==> src/rtl/mcp2515_pkg.sv <==
// Shared opcodes, register map, reset values and FSM states for the MCP2515 SPI responder.
package mcp2515_pkg;

  localparam logic [7:0] OP_RESET  = 8'hC0;
  localparam logic [7:0] OP_WRITE  = 8'h02;
  localparam logic [7:0] OP_READ   = 8'h03;
  localparam logic [7:0] OP_BITMOD = 8'h05;

  localparam logic [7:0] ADDR_CANSTAT  = 8'h0E;
  localparam logic [7:0] ADDR_CANCTRL  = 8'h0F;
  localparam logic [7:0] ADDR_CANINTE  = 8'h2B;
  localparam logic [7:0] ADDR_CANINTF  = 8'h2C;
  localparam logic [7:0] ADDR_TXB0CTRL = 8'h30;

  localparam logic [7:0] CANSTAT_RST = 8'h80;
  localparam logic [7:0] CANCTRL_RST = 8'h87;

  typedef enum logic [3:0] {
    ST_IDLE,
    ST_CMD,
    ST_RST_WAIT,
    ST_WR_ADDR,
    ST_WR_DATA,
    ST_RD_ADDR,
    ST_RD_DATA,
    ST_IGNORE,
    ST_BM_ADDR,
    ST_BM_MASK,
    ST_BM_DATA
  } state_e;

  function automatic logic [7:0] reg_reset_val(input logic [7:0] addr);
    case (addr)
      ADDR_CANSTAT: return CANSTAT_RST;
      ADDR_CANCTRL: return CANCTRL_RST;
      default:      return 8'h00;
    endcase
  endfunction

endpackage

==> src/rtl/mcp_spi_byte_if.sv <==
// SPI mode-0 byte interface: synchronizes cs/sck/si, assembles rx bytes on sck rise and
// shifts tx bytes out on sck fall, loading a new tx byte at each byte boundary.
module mcp_spi_byte_if #(
  parameter int unsigned SYNC_STAGES = 2
) (
  input  logic       clk,
  input  logic       rst_n,
  input  logic       cs,
  input  logic       sck,
  input  logic       si,
  input  logic [7:0] tx_byte,
  output logic       cs_fall_c,
  output logic       cs_rise_c,
  output logic       byte_valid_c,
  output logic [7:0] rx_byte_c,
  output logic       load_req_c,
  output logic       so
);

  logic [SYNC_STAGES-1:0] cs_sync_q, sck_sync_q, si_sync_q;
  logic                   cs_prev_q, sck_prev_q;
  logic [2:0]             cnt_q, cnt_d;
  logic [6:0]             rx_q, rx_d;
  logic [7:0]             tx_q, tx_d;
  logic                   so_q, so_d;
  logic                   boundary_q, boundary_d;
  logic                   cs_s, sck_s, si_s;
  logic                   sck_rise_c, sck_fall_c;

  assign cs_s  = cs_sync_q[SYNC_STAGES-1];
  assign sck_s = sck_sync_q[SYNC_STAGES-1];
  assign si_s  = si_sync_q[SYNC_STAGES-1];
  assign so    = so_q;

  // Bit/byte sequencing; boundary_q marks that the next sck fall starts a new tx byte.
  always_comb begin
    cnt_d        = cnt_q;
    rx_d         = rx_q;
    tx_d         = tx_q;
    so_d         = so_q;
    boundary_d   = boundary_q;
    sck_rise_c   = sck_s & ~sck_prev_q;
    sck_fall_c   = ~sck_s & sck_prev_q;
    cs_fall_c    = cs_prev_q & ~cs_s;
    cs_rise_c    = ~cs_prev_q & cs_s;
    rx_byte_c    = {rx_q, si_s};
    byte_valid_c = 1'b0;
    load_req_c   = 1'b0;
    if (cs_s) begin
      cnt_d      = 3'd0;
      tx_d       = 8'h00;
      so_d       = 1'b0;
      boundary_d = 1'b0;
    end else if (cs_fall_c) begin
      cnt_d      = 3'd0;
      boundary_d = 1'b0;
    end else if (sck_rise_c) begin
      rx_d  = rx_byte_c[6:0];
      cnt_d = 3'(cnt_q + 3'd1);
      if (cnt_q == 3'd7) begin
        byte_valid_c = 1'b1;
        boundary_d   = 1'b1;
      end
    end else if (sck_fall_c) begin
      if (boundary_q) begin
        so_d       = tx_byte[7];
        tx_d       = {tx_byte[6:0], 1'b0};
        load_req_c = 1'b1;
        boundary_d = 1'b0;
      end else begin
        so_d = tx_q[7];
        tx_d = {tx_q[6:0], 1'b0};
      end
    end
  end

  // cs chain resets low so a frame already in progress at reset release is not seen as a new one.
  always_ff @(posedge clk or negedge rst_n) begin
    if (!rst_n) begin
      cs_sync_q  <= '0;
      sck_sync_q <= '0;
      si_sync_q  <= '0;
      cs_prev_q  <= 1'b0;
      sck_prev_q <= 1'b0;
      cnt_q      <= 3'd0;
      rx_q       <= 7'd0;
      tx_q       <= 8'h00;
      so_q       <= 1'b0;
      boundary_q <= 1'b0;
    end else begin
      cs_sync_q  <= {cs_sync_q[SYNC_STAGES-2:0], cs};
      sck_sync_q <= {sck_sync_q[SYNC_STAGES-2:0], sck};
      si_sync_q  <= {si_sync_q[SYNC_STAGES-2:0], si};
      cs_prev_q  <= cs_s;
      sck_prev_q <= sck_s;
      cnt_q      <= cnt_d;
      rx_q       <= rx_d;
      tx_q       <= tx_d;
      so_q       <= so_d;
      boundary_q <= boundary_d;
    end
  end

endmodule

==> src/rtl/mcp2515_spi_responder.sv <==
// MCP2515 register-interface SPI responder: command FSM, register file, TXREQ/CANINTF/INT emulation.
// Define MCP2515_BITMOD_EN to enable the BIT MODIFY (0x05) command.
module mcp2515_spi_responder
  import mcp2515_pkg::*;
#(
  parameter int unsigned SYNC_STAGES = 2,
  parameter int unsigned ADDR_W      = 7
) (
  input  logic clk50,
  input  logic rst_n,
  input  logic cs,
  input  logic sck,
  input  logic si,
  output logic so,
  input  logic tx_done,
  output logic tx_req,
  output logic int_n
);

  localparam int unsigned NREGS = 2 ** ADDR_W;
  localparam logic [ADDR_W-1:0] A_CANSTAT  = ADDR_W'(ADDR_CANSTAT);
  localparam logic [ADDR_W-1:0] A_CANCTRL  = ADDR_W'(ADDR_CANCTRL);
  localparam logic [ADDR_W-1:0] A_CANINTE  = ADDR_W'(ADDR_CANINTE);
  localparam logic [ADDR_W-1:0] A_CANINTF  = ADDR_W'(ADDR_CANINTF);
  localparam logic [ADDR_W-1:0] A_TXB0CTRL = ADDR_W'(ADDR_TXB0CTRL);

  state_e              state_q, state_d;
  logic [ADDR_W-1:0]   addr_q, addr_d;
  logic [7:0]          regs_q [NREGS];
  logic [7:0]          regs_d [NREGS];
  logic                int_n_q, int_n_d;
`ifdef MCP2515_BITMOD_EN
  logic [7:0]          mask_q, mask_d;
`endif

  logic                cs_fall_c, cs_rise_c, byte_valid_c, load_req_c;
  logic [7:0]          rx_byte_c, tx_byte_c;
  logic                wr_en_c, rst_regs_c;
  logic [7:0]          wr_data_c;

  mcp_spi_byte_if #(.SYNC_STAGES(SYNC_STAGES)) u_byte_if (
    .clk          (clk50),
    .rst_n        (rst_n),
    .cs           (cs),
    .sck          (sck),
    .si           (si),
    .tx_byte      (tx_byte_c),
    .cs_fall_c    (cs_fall_c),
    .cs_rise_c    (cs_rise_c),
    .byte_valid_c (byte_valid_c),
    .rx_byte_c    (rx_byte_c),
    .load_req_c   (load_req_c),
    .so           (so)
  );

  assign tx_byte_c = (state_q == ST_RD_DATA) ? regs_q[addr_q] : 8'h00;
  assign tx_req    = regs_q[A_TXB0CTRL][3];
  assign int_n     = int_n_q;

  // Command decode and address sequencing.
  always_comb begin
    state_d    = state_q;
    addr_d     = addr_q;
    wr_en_c    = 1'b0;
    wr_data_c  = rx_byte_c;
    rst_regs_c = 1'b0;
`ifdef MCP2515_BITMOD_EN
    mask_d     = mask_q;
`endif
    if (cs_rise_c) begin
      state_d    = ST_IDLE;
      rst_regs_c = (state_q == ST_RST_WAIT);
    end else begin
      case (state_q)
        ST_IDLE: if (cs_fall_c) state_d = ST_CMD;
        ST_CMD: begin
          if (byte_valid_c) begin
            case (rx_byte_c)
              OP_RESET:  state_d = ST_RST_WAIT;
              OP_WRITE:  state_d = ST_WR_ADDR;
              OP_READ:   state_d = ST_RD_ADDR;
`ifdef MCP2515_BITMOD_EN
              OP_BITMOD: state_d = ST_BM_ADDR;
`endif
              default:   state_d = ST_IGNORE;
            endcase
          end
        end
        ST_WR_ADDR: begin
          if (byte_valid_c) begin
            addr_d  = rx_byte_c[ADDR_W-1:0];
            state_d = ST_WR_DATA;
          end
        end
        ST_WR_DATA: begin
          if (byte_valid_c) begin
            wr_en_c = 1'b1;
            addr_d  = ADDR_W'(addr_q + 1'b1);
          end
        end
        ST_RD_ADDR: begin
          if (byte_valid_c) begin
            addr_d  = rx_byte_c[ADDR_W-1:0];
            state_d = ST_RD_DATA;
          end
        end
        ST_RD_DATA: if (load_req_c) addr_d = ADDR_W'(addr_q + 1'b1);
`ifdef MCP2515_BITMOD_EN
        ST_BM_ADDR: begin
          if (byte_valid_c) begin
            addr_d  = rx_byte_c[ADDR_W-1:0];
            state_d = ST_BM_MASK;
          end
        end
        ST_BM_MASK: begin
          if (byte_valid_c) begin
            mask_d  = rx_byte_c;
            state_d = ST_BM_DATA;
          end
        end
        ST_BM_DATA: begin
          if (byte_valid_c) begin
            wr_en_c   = 1'b1;
            wr_data_c = (regs_q[addr_q] & ~mask_q) | (rx_byte_c & mask_q);
            state_d   = ST_IGNORE;
          end
        end
`endif
        default: ;
      endcase
    end
  end

  // Register file update: SPI write, CANSTAT mode tracking, tx_done override, RESET reload.
  always_comb begin
    regs_d = regs_q;
    if (wr_en_c && (addr_q != A_CANSTAT)) regs_d[addr_q] = wr_data_c;
    regs_d[A_CANSTAT][7:5] = regs_q[A_CANCTRL][7:5];
    if (tx_done) begin
      regs_d[A_TXB0CTRL][3] = 1'b0;
      regs_d[A_CANINTF][2]  = 1'b1;
    end
    if (rst_regs_c) begin
      for (int i = 0; i < NREGS; i++) regs_d[i] = reg_reset_val(8'(i));
    end
    int_n_d = ~|(regs_q[A_CANINTE] & regs_q[A_CANINTF]);
  end

  always_ff @(posedge clk50 or negedge rst_n) begin
    if (!rst_n) begin
      state_q <= ST_IDLE;
      addr_q  <= '0;
      int_n_q <= 1'b1;
      for (int i = 0; i < NREGS; i++) regs_q[i] <= reg_reset_val(8'(i));
`ifdef MCP2515_BITMOD_EN
      mask_q  <= 8'h00;
`endif
    end else begin
      state_q <= state_d;
      addr_q  <= addr_d;
      int_n_q <= int_n_d;
      regs_q  <= regs_d;
`ifdef MCP2515_BITMOD_EN
      mask_q  <= mask_d;
`endif
    end
  end

endmodule

==> config.mk <==
export PLATFORM = ihp-sg13g2
export DESIGN_NAME = mcp2515_spi_responder
export DESIGN_NICKNAME = d
export VERILOG_FILES = /design/src/rtl/mcp2515_pkg.sv /design/src/rtl/mcp_spi_byte_if.sv /design/src/rtl/mcp2515_spi_responder.sv
export SDC_FILE = /design/constraint.sdc
export NUM_CORES = 2
export LEC_CHECK = 0
export ABC_AREA = 1
export ABC_CLOCK_PERIOD_IN_PS = 2100
export BUFFER_PORTS_ARGS = -buffer_cell sg13g2_buf_4
export CAP_MARGIN = 20
export CORE_MARGIN = 25
export CORE_UTILIZATION = 40
export DETAILED_ROUTE_END_ITERATION = 7
export GPL_TIMING_DRIVEN = 0
export PLACE_DENSITY_LB_ADDON = 0.2
export SLEW_MARGIN = 20
export SYNTH_ARGS = -nofsm -noshare
export SYNTH_HDL_FRONTEND = slang
export SYNTH_HIERARCHICAL = 1
export SYNTH_SLANG_ARGS = --single-unit
export TNS_END_PERCENT = 30
==> constraint.sdc <==
create_clock -name clk50 -period 2.1 [get_ports clk50]
set_input_delay 0.42 -clock clk50 [delete_from_list [all_inputs] [get_ports clk50]]
set_output_delay 0.42 -clock clk50 [all_outputs]
set_load 0.01 [all_outputs]
== Yosys cells after proc, flatten, opt, wreduce, memory -nomap -nowiden ==
Cells that the tools add are included.

* Equal/unequal tests: 21
* Bitwise operators: 12
* Order comparisons: 2
* Muxes and demuxes: 53
* Reductions and logical operators: 18
* Add/subtract/negate cells: 2

{| class="wikitable"
|+ Operators with widths
! operator !! count
|-
| $mux 1024 || 2
|-
| $bwmux 1024 || 1
|-
| $mux 8 || 9
|-
| $bmux 8 s7 || 1
|-
| $demux 8 s7 || 1
|-
| $mux 1 || 25
|-
| $mux 7 || 3
|-
| $pmux 7 s3 || 1
|-
| $mux 4 || 5
|-
| $eq 8x2->1 const B || 2
|-
| $pmux 4 s4 || 1
|-
| $eq 4x3->1 const B || 3
|-
| $ne 3x3->1 const B || 4
|-
| $reduce_and 5->1 || 2
|-
| $mux 3 || 3
|-
| $pmux 3 s3 || 1
|-
| $reduce_bool 3->1 || 3
|-
| $and 8x8->8 || 1
|-
| $eq 4x2->1 const B || 2
|-
| $eq 8x8->1 const B || 1
|-
| $ge 8x8->1 const B || 1
|-
| $lt 8x1->1 const B || 1
|-
| $not 7->8 || 1
|-
| $reduce_or 8->1 || 1
|-
| other kinds (19) || 33
|}

* Logic and storage cells: 252
* Register bits after elaboration: 1,064
* Bits of input ports: 6

== Logic depth before layout (Yosys ltp) ==
* Word-level depth: 12
* Gate-level depth with buffers: 22

== Cells and area by module ==
The synthesis kept the hierarchy.

{| class="wikitable"
|+ By module, submodules not included
! module !! cells an instance !! seq. area each (µm²) !! area an instance (µm²) !! times used
|-
| mcp2515_spi_responder || 6,342 || 50,458.5 || 95,153.7 || 1
|-
| mcp_spi_byte_if || 127 || 1,322.7 || 2,171.8 || 1
|}

== Worst setup path after synthesis ==
No wires, ideal clock.

* Path kind: register to register
* Start point: register u_byte_if.cs_sync_q[1]
* End point: register regs_q[918] (netlist name)
* Clock period less this slack: 1.500 ns
* Buffers on the path: 4
* Path slack: 0.600 ns
* Arrival: 1.373 ns
* Stages on the path, launching flop included: 17
* Cell sequence: dfrbpq_1 -> nor2_2 -> nand2_2 -> nor2_1 -> nand3_1 -> buf_4 -> a21oi_2 -> buf_8 -> inv_8 -> buf_16 -> nor2_2 -> inv_4 -> nor2_1 -> nor2_2 -> buf_8 -> nand2_1 -> o21ai_1

* Word-level cells in the longest chain between the ends: 9
* Elaborated cells on any way between the ends: 12

{| class="wikitable"
|+ Ends and longest elaborated chain
! element !! RTL line !! RTL
|-
| start, declared || mcp_spi_byte_if.sv:20 || <nowiki>logic [SYNC_STAGES-1:0] cs_sync_q, sck_sync_q, si_sync_q;</nowiki>
|-
| start signal, assigned || mcp_spi_byte_if.sv:91 || <nowiki>cs_sync_q <= {cs_sync_q[SYNC_STAGES-2:0], cs};</nowiki>
|-
| $not 1->1 (no line) || -- ||
|-
| $and 1x1->1 || mcp_spi_byte_if.sv:44 || <nowiki>cs_fall_c = cs_prev_q & ~cs_s;</nowiki>
|-
| $mux 1 || mcp_spi_byte_if.sv:54 || <nowiki>end else if (cs_fall_c) begin</nowiki>
|-
| $mux 1 * || mcp_spi_byte_if.sv:49 || <nowiki>if (cs_s) begin</nowiki>
|-
| via byte_valid_c || mcp2515_spi_responder.sv:36 || <nowiki>logic cs_fall_c, cs_rise_c, byte_valid_c, load_req_c;</nowiki>
|-
| $mux 1 * || mcp2515_spi_responder.sv:96 || <nowiki>if (byte_valid_c) begin</nowiki>
|-
| $mux 1 * || mcp2515_spi_responder.sv:74 || <nowiki>case (state_q)</nowiki>
|-
| $mux 1 * || mcp2515_spi_responder.sv:70 || <nowiki>if (cs_rise_c) begin</nowiki>
|-
| $logic_and 1x1->1 * || mcp2515_spi_responder.sv:137 || <nowiki>if (wr_en_c && (addr_q != A_CANSTAT)) regs_d[addr_q] = wr_data_c;</nowiki>
|-
| $reduce_bool 2->1 (no line) * || -- ||
|-
| end signal, assigned || mcp2515_spi_responder.sv:162 || <nowiki>regs_q <= regs_d;</nowiki>
|-
| end, declared || mcp2515_spi_responder.sv:29 || <nowiki>logic [7:0] regs_q [NREGS];</nowiki>
|}

The timed path passes the listed nets; every way through them passes the cells marked *.
A chain may end at the register's enable or synchronous reset.

== Final worst setup path ==
* Start point: register addr_q[1]
* End point: register u_byte_if.tx_q[7]

* Word-level cells in the longest chain between the ends: 10

{| class="wikitable"
|+ Ends and longest elaborated chain
! element !! RTL line !! RTL
|-
| start, declared || mcp2515_spi_responder.sv:28 || <nowiki>logic [ADDR_W-1:0] addr_q, addr_d;</nowiki>
|-
| start signal, assigned || mcp2515_spi_responder.sv:160 || <nowiki>addr_q <= addr_d;</nowiki>
|-
| $not 7->8 (implied by the code) || mcp2515_spi_responder.sv:56 || <nowiki>assign tx_byte_c = (state_q == ST_RD_DATA) ? regs_q[addr_q] : 8'h00;</nowiki>
|-
| $bmux 8 s7 || mcp2515_spi_responder.sv:56 ||
|-
| $mux 8 (implied by the code) (2 in a row) || mcp2515_spi_responder.sv:56 ||
|-
| $mux 8 || mcp2515_spi_responder.sv:56 ||
|-
| via tx_byte_c[6] || mcp2515_spi_responder.sv:37 || <nowiki>logic [7:0] rx_byte_c, tx_byte_c;</nowiki>
|-
| $mux 8 || mcp_spi_byte_if.sv:65 || <nowiki>if (boundary_q) begin</nowiki>
|-
| $mux 8 || mcp_spi_byte_if.sv:64 || <nowiki>end else if (sck_fall_c) begin</nowiki>
|-
| $mux 8 || mcp_spi_byte_if.sv:57 || <nowiki>end else if (sck_rise_c) begin</nowiki>
|-
| $mux 8 || mcp_spi_byte_if.sv:54 ||
|-
| $mux 8 || mcp_spi_byte_if.sv:49 ||
|-
| end signal, assigned || mcp_spi_byte_if.sv:98 || <nowiki>tx_q <= tx_d;</nowiki>
|-
| end, declared || mcp_spi_byte_if.sv:24 || <nowiki>logic [7:0] tx_q, tx_d;</nowiki>
|}

The timed path passes the listed nets, and every way through them passes these cells. The select of a mux whose other input is x is not followed.

==> summary.md <==
| Metric | Value |
|---|---|
| Simple-Gate Fraction of Synth Area | 0.253 |
| CTS tree | built |
| Proportion of netlist area held by the largest area contributor | 0.532 |
| Vias in the first global route | slightly below 50000 |
| # Taps | 0 |
| Power spent charging and discharging nets | 20.1 mW |
| Detailed router's first-iteration violation count | between 7000 and 8000 |
| R2R cell count | 23 |
| Fraction of final layout cells sized beyond drive strength 1 | 0.186 |
| Yosys warning count | 4 |
| Leading cell types by total area after synthesis | dfrbpq_1 53%, nand2_1 17%, o21ai_1 11%, nor2_1 3.2%, buf_8 2.6% |
| Leakage power | 8600 nW |
| Maximum operating frequency | roughly 430 MHz |
| Crit Path Max Fanout | 8 |
| Max IR drop VDD | 17.2 mV |
| Mean instance size in the synthesized netlist | 15.0 um^2 |
| Fill count | between 10000 and 15000 |
| Hold Path End | tx_req |
| Nets | 7291 |
| Die Span Y | 543 um |
| Die Width | 543 um |
| Clock Power Share | 0.297 |
| Endpoint class of the critical path | flip-flop |
| PortBufs | 8 |
| Reg power frac | 0.410 |
| Root Driver | buf_16 |
| Cell area after synthesis | 0.0973 mm^2 |
| Synthesized netlist net count | between 6000 and 7000 |
| Area inside the core boundary | 0.242 mm^2 |
| Num rows | 130 |
| Category of the worst setup path launch point | flip-flop |
| Cell accounting for the most synthesized area | dfrbpq_1 |
| 1st-pass router iterations | 5 |
| Max-slew headroom | 0.810 |
| Switching part of the total | 0.301 |
| Residual antenna-violating net count after detailed routing | 0 |
| Worst hold-check slack | around 0.16 ns |
| Clock latency on the worst-skew pair | 0.43 ns |
| Worst clock skew | 0.0159 ns |
| DR vias/cell | 7.42 |
| Xor/xnor share of the synthesized area | 0.000298 |
| Post-detailed-placement half-perimeter wirelength | 308 mm |
| Mux share of post-synthesis cell area | 0 |
| Share of the clock period used by the worst path after layout | 1.12 |
| Number of max-fanout violations in the final report | 4 |
| RSZ-0062 raised after global routing | yes |
| Num Clock Sinks | 1057 |
| Global-route wire length before repair | 527 mm |
| Final WS setup | -0.247 ns |
| Hold Path Class | input pin to flip-flop |
| Worst R2R Setup Slack | -0.25 ns |
| Type of the worst setup path | flip-flop to flip-flop |
| Crit path arrival time | approximately 2.7 ns |
| Overflow left after global routing | 0 |
| Transition time at the pin with the least slew margin | 0.478 ns |
| Cells after DPL | slightly below 7000 |
| Failing checks | max-fanout violations, negative setup slack |
| Compound-Gate Fraction of Synth Area | 0.125 |
| Source of the critical timing path | addr_q[1] |
| Number of ports placed on the die boundary | 9 |
| Area taken by multi-input logic gates | 0.0379 mm^2 |
| Pre-CTS setup slack | -2.33 ns |
| P_int | roughly 47 mW |
| Reg2Reg Capture Point | u_byte_if/tx_q[7] |
| Post-synthesis register bit count | between 1000 and 1500 |
| Combinational group share of total power | 0.292 |
| RR Startpoint | addr_q[1] |
| DRC violation count after routing | 0 |
| Non-filler instance count after layout | 7305 |
| Hold Startpoint | tx_done |
| Final Hold Violating Endpoints | 0 |
| Antenna violations before repair | 20 |
| Number of stages on the worst hold path | 2 |
| Main combinational cell family by area after synthesis | simple AND/OR/NAND/NOR gates |
| CTS HTree Levels | 5 |
| Final wirelength | 411 mm |
| TritonCTS buffer count | approximately 180 |
| Effective utilization at floorplan | 0.402 |
| Required arrival time at the worst endpoint | 2.41 ns |
| Status | finished with violations |
| Max-slew violation count | 0 |
| Period minus WS final | 2.35 ns |
| Die area | just under 0.3 mm^2 |
| Largest net degree at the start of global routing | 17 |
| Clock buffer depth | 4 |
| Reg clk slew, reported paths | 0.03 ns |
| Register area | between 0.05 and 0.06 mm^2 |
| Cell count after synthesis | 6469 |
| Area Growth Syn to Fin | 21.0% |
| Post-DR wirelength/cell | 56.2 um |
| Post-synthesis sequential area ratio | 0.532 |
| Placer congestion estimate | between 0.5 and 0.6 |
| Number of max-cap violations | 0 |
| GRT Util Overall | 0.174 |
| Setup violators final | 8 |
| Unique cell type count in the Yosys netlist | 31 |
| Via Count | about 54000 |
| Areal power density over the cells | 569 mW/mm^2 |
| Final total negative setup slack | -1.41 ns |
power by group through the flow:
stage,logic (mW),registers [mW],clock network (mW)
3_5_place_dp,14.3,27.7,0
4_1_cts,18.5,27.5,19.6
3_3_place_gp,12.1,28.3,0
6_report,19.6,27.5,19.9
5_1_grt,19.6,27.5,20.4
2_1_floorplan,4.49,27.7,0
cells in the mapped netlist (all sizes together):
library cell and instances:
nand2 2315, o21ai 1173, dfrbpq 1057, nor2 539, buf 480, inv 396
nor2b 124, a21oi 118, nand3 111, nor3 52, nand2b 32, nand3b 23
a22oi 19, a21o 14, nand4 8, and2 2, and3 2, xnor2 2
a221oi 1, nor4 1
state kept, by name, summed over array words and instances, names as in the netlist:
| name | cells |
|---|---|
| u_byte_if/si_sync_q | 2 |
| u_byte_if/rx_q | 7 |
| u_byte_if/sck_prev_q | 1 |
| u_byte_if/boundary_q | 1 |
| u_byte_if/sck_sync_q | 2 |
| regs_q | 1018 |
| u_byte_if/so | 1 |
| state_q | 3 |
| tx_req | 1 |
| addr_q | 7 |
| u_byte_if/cs_prev_q | 1 |
| u_byte_if/cnt_q | 3 |
| int_n | 1 |
| u_byte_if/tx_q | 7 |
| u_byte_if/cs_sync_q | 2 |
final cells by class:
class                   count  area share
diodes                     15    0.000694
plain buffers             468      0.0663
clock buffers             188      0.0724
clock inverters             1   0.0000462
inverters                 396      0.0213
multi-input cells        4536       0.322
flip-flops and latches   1057       0.440
repair buffers            644      0.0776
logic make-up (layout without fill, tap and decap cells):
| family | Yosys count | after routing |
|---|---|---|
| XOR/XNOR | 2 | 2 |
| AO/OA/AOI/OAI | 1325 | 1325 |
| AND/OR/NAND/NOR | 3209 | 3209 |
| buffers and inverters | 876 | 1697 |
| flip-flops | 1057 | 1057 |
| other | 0 | 15 |
critical path, stage by stage, from the launching register on:
cell,delay (ns)
dfrbpq_1,0.19
buf_8,0.10
buf_16,0.07
buf_16,0.07
nor2_2,0.04
buf_8,0.09
buf_8,0.11
nand2_2,0.08
buf_16,0.11
buf_16,0.09
buf_16,0.09
buf_2,0.15
o21ai_1,0.08
nor2_1,0.08
nand2_1,0.15
nand2_1,0.06
nand2_1,0.10
nor3_1,0.12
nor2b_2,0.19
nor2_2,0.06
nand2_2,0.04
nand2_2,0.04
nand3_1,0.04
nand2_1,0.05
per-layer routing:
| metal | routed length (um) | GRT usage | vias to the layer above | share of wire |
|---|---|---|---|---|
| Metal1 | - | - | 23100 | - |
| Metal2 | 154000 | 0.360 | 26400 | 0.37 |
| Metal3 | 184000 | 0.287 | 4258 | 0.45 |
| Metal4 | 61400 | 0.0465 | 468 | 0.15 |
| Metal5 | 10900 | 0.0115 | - | 0.026 |
per-stage QoR:
step	power, mW	utilization	cell area [um^2]
6_report	67.0	0.486	118000
5_1_grt	67.4	0.486	118000
4_1_cts	65.5	0.482	117000
3_5_place_dp	42.0	0.417	101000
3_3_place_gp	40.5	0.403	97400
2_1_floorplan	32.2	-	97300
repair_timing:
item,in CTS,in global routing
setup buffers,116,35
endpoints found under the hold margin,3,0
pin swaps,124,68
endpoints found under the setup margin,1049,840
hold buffers,3,0
gates resized for setup,869,142
worst max-delay path by stage:
| stage | to | slack, ns | cells after the start |
|---|---|---|---|
| after floorplan | regs_q[918] | 0.60 | 16 |
| after global placement | int_n | -6.79 | 1 |
| after detailed placement | u_byte_if/tx_q[1] | -2.33 | 21 |
| after CTS | u_byte_if/tx_q[7] | -0.17 | 23 |
| after global routing | u_byte_if/so | -0.28 | 21 |
| final | u_byte_if/tx_q[7] | -0.25 | 23 |
layout by cell type (no fill, tap or decap), types with 18 or more instances in the layout:
master    instances
buf_4           140
dfrbpq_1       1053
nor2_2          187
o21ai_1        1173
a21oi_2          29
buf_1           500
nand3_1         111
buf_2           157
nor3_1           36
a22oi_1          19
nor2b_1         112
a21oi_1          89
inv_1           273
nor2_1          352
buf_16          300
nand2_1        2126
nand2b_1         32
nand3b_1         23
buf_8           200
inv_2           100
nand2_2         189
inv_4            18
No activity file was read; power rests on OpenSTA's default activity.
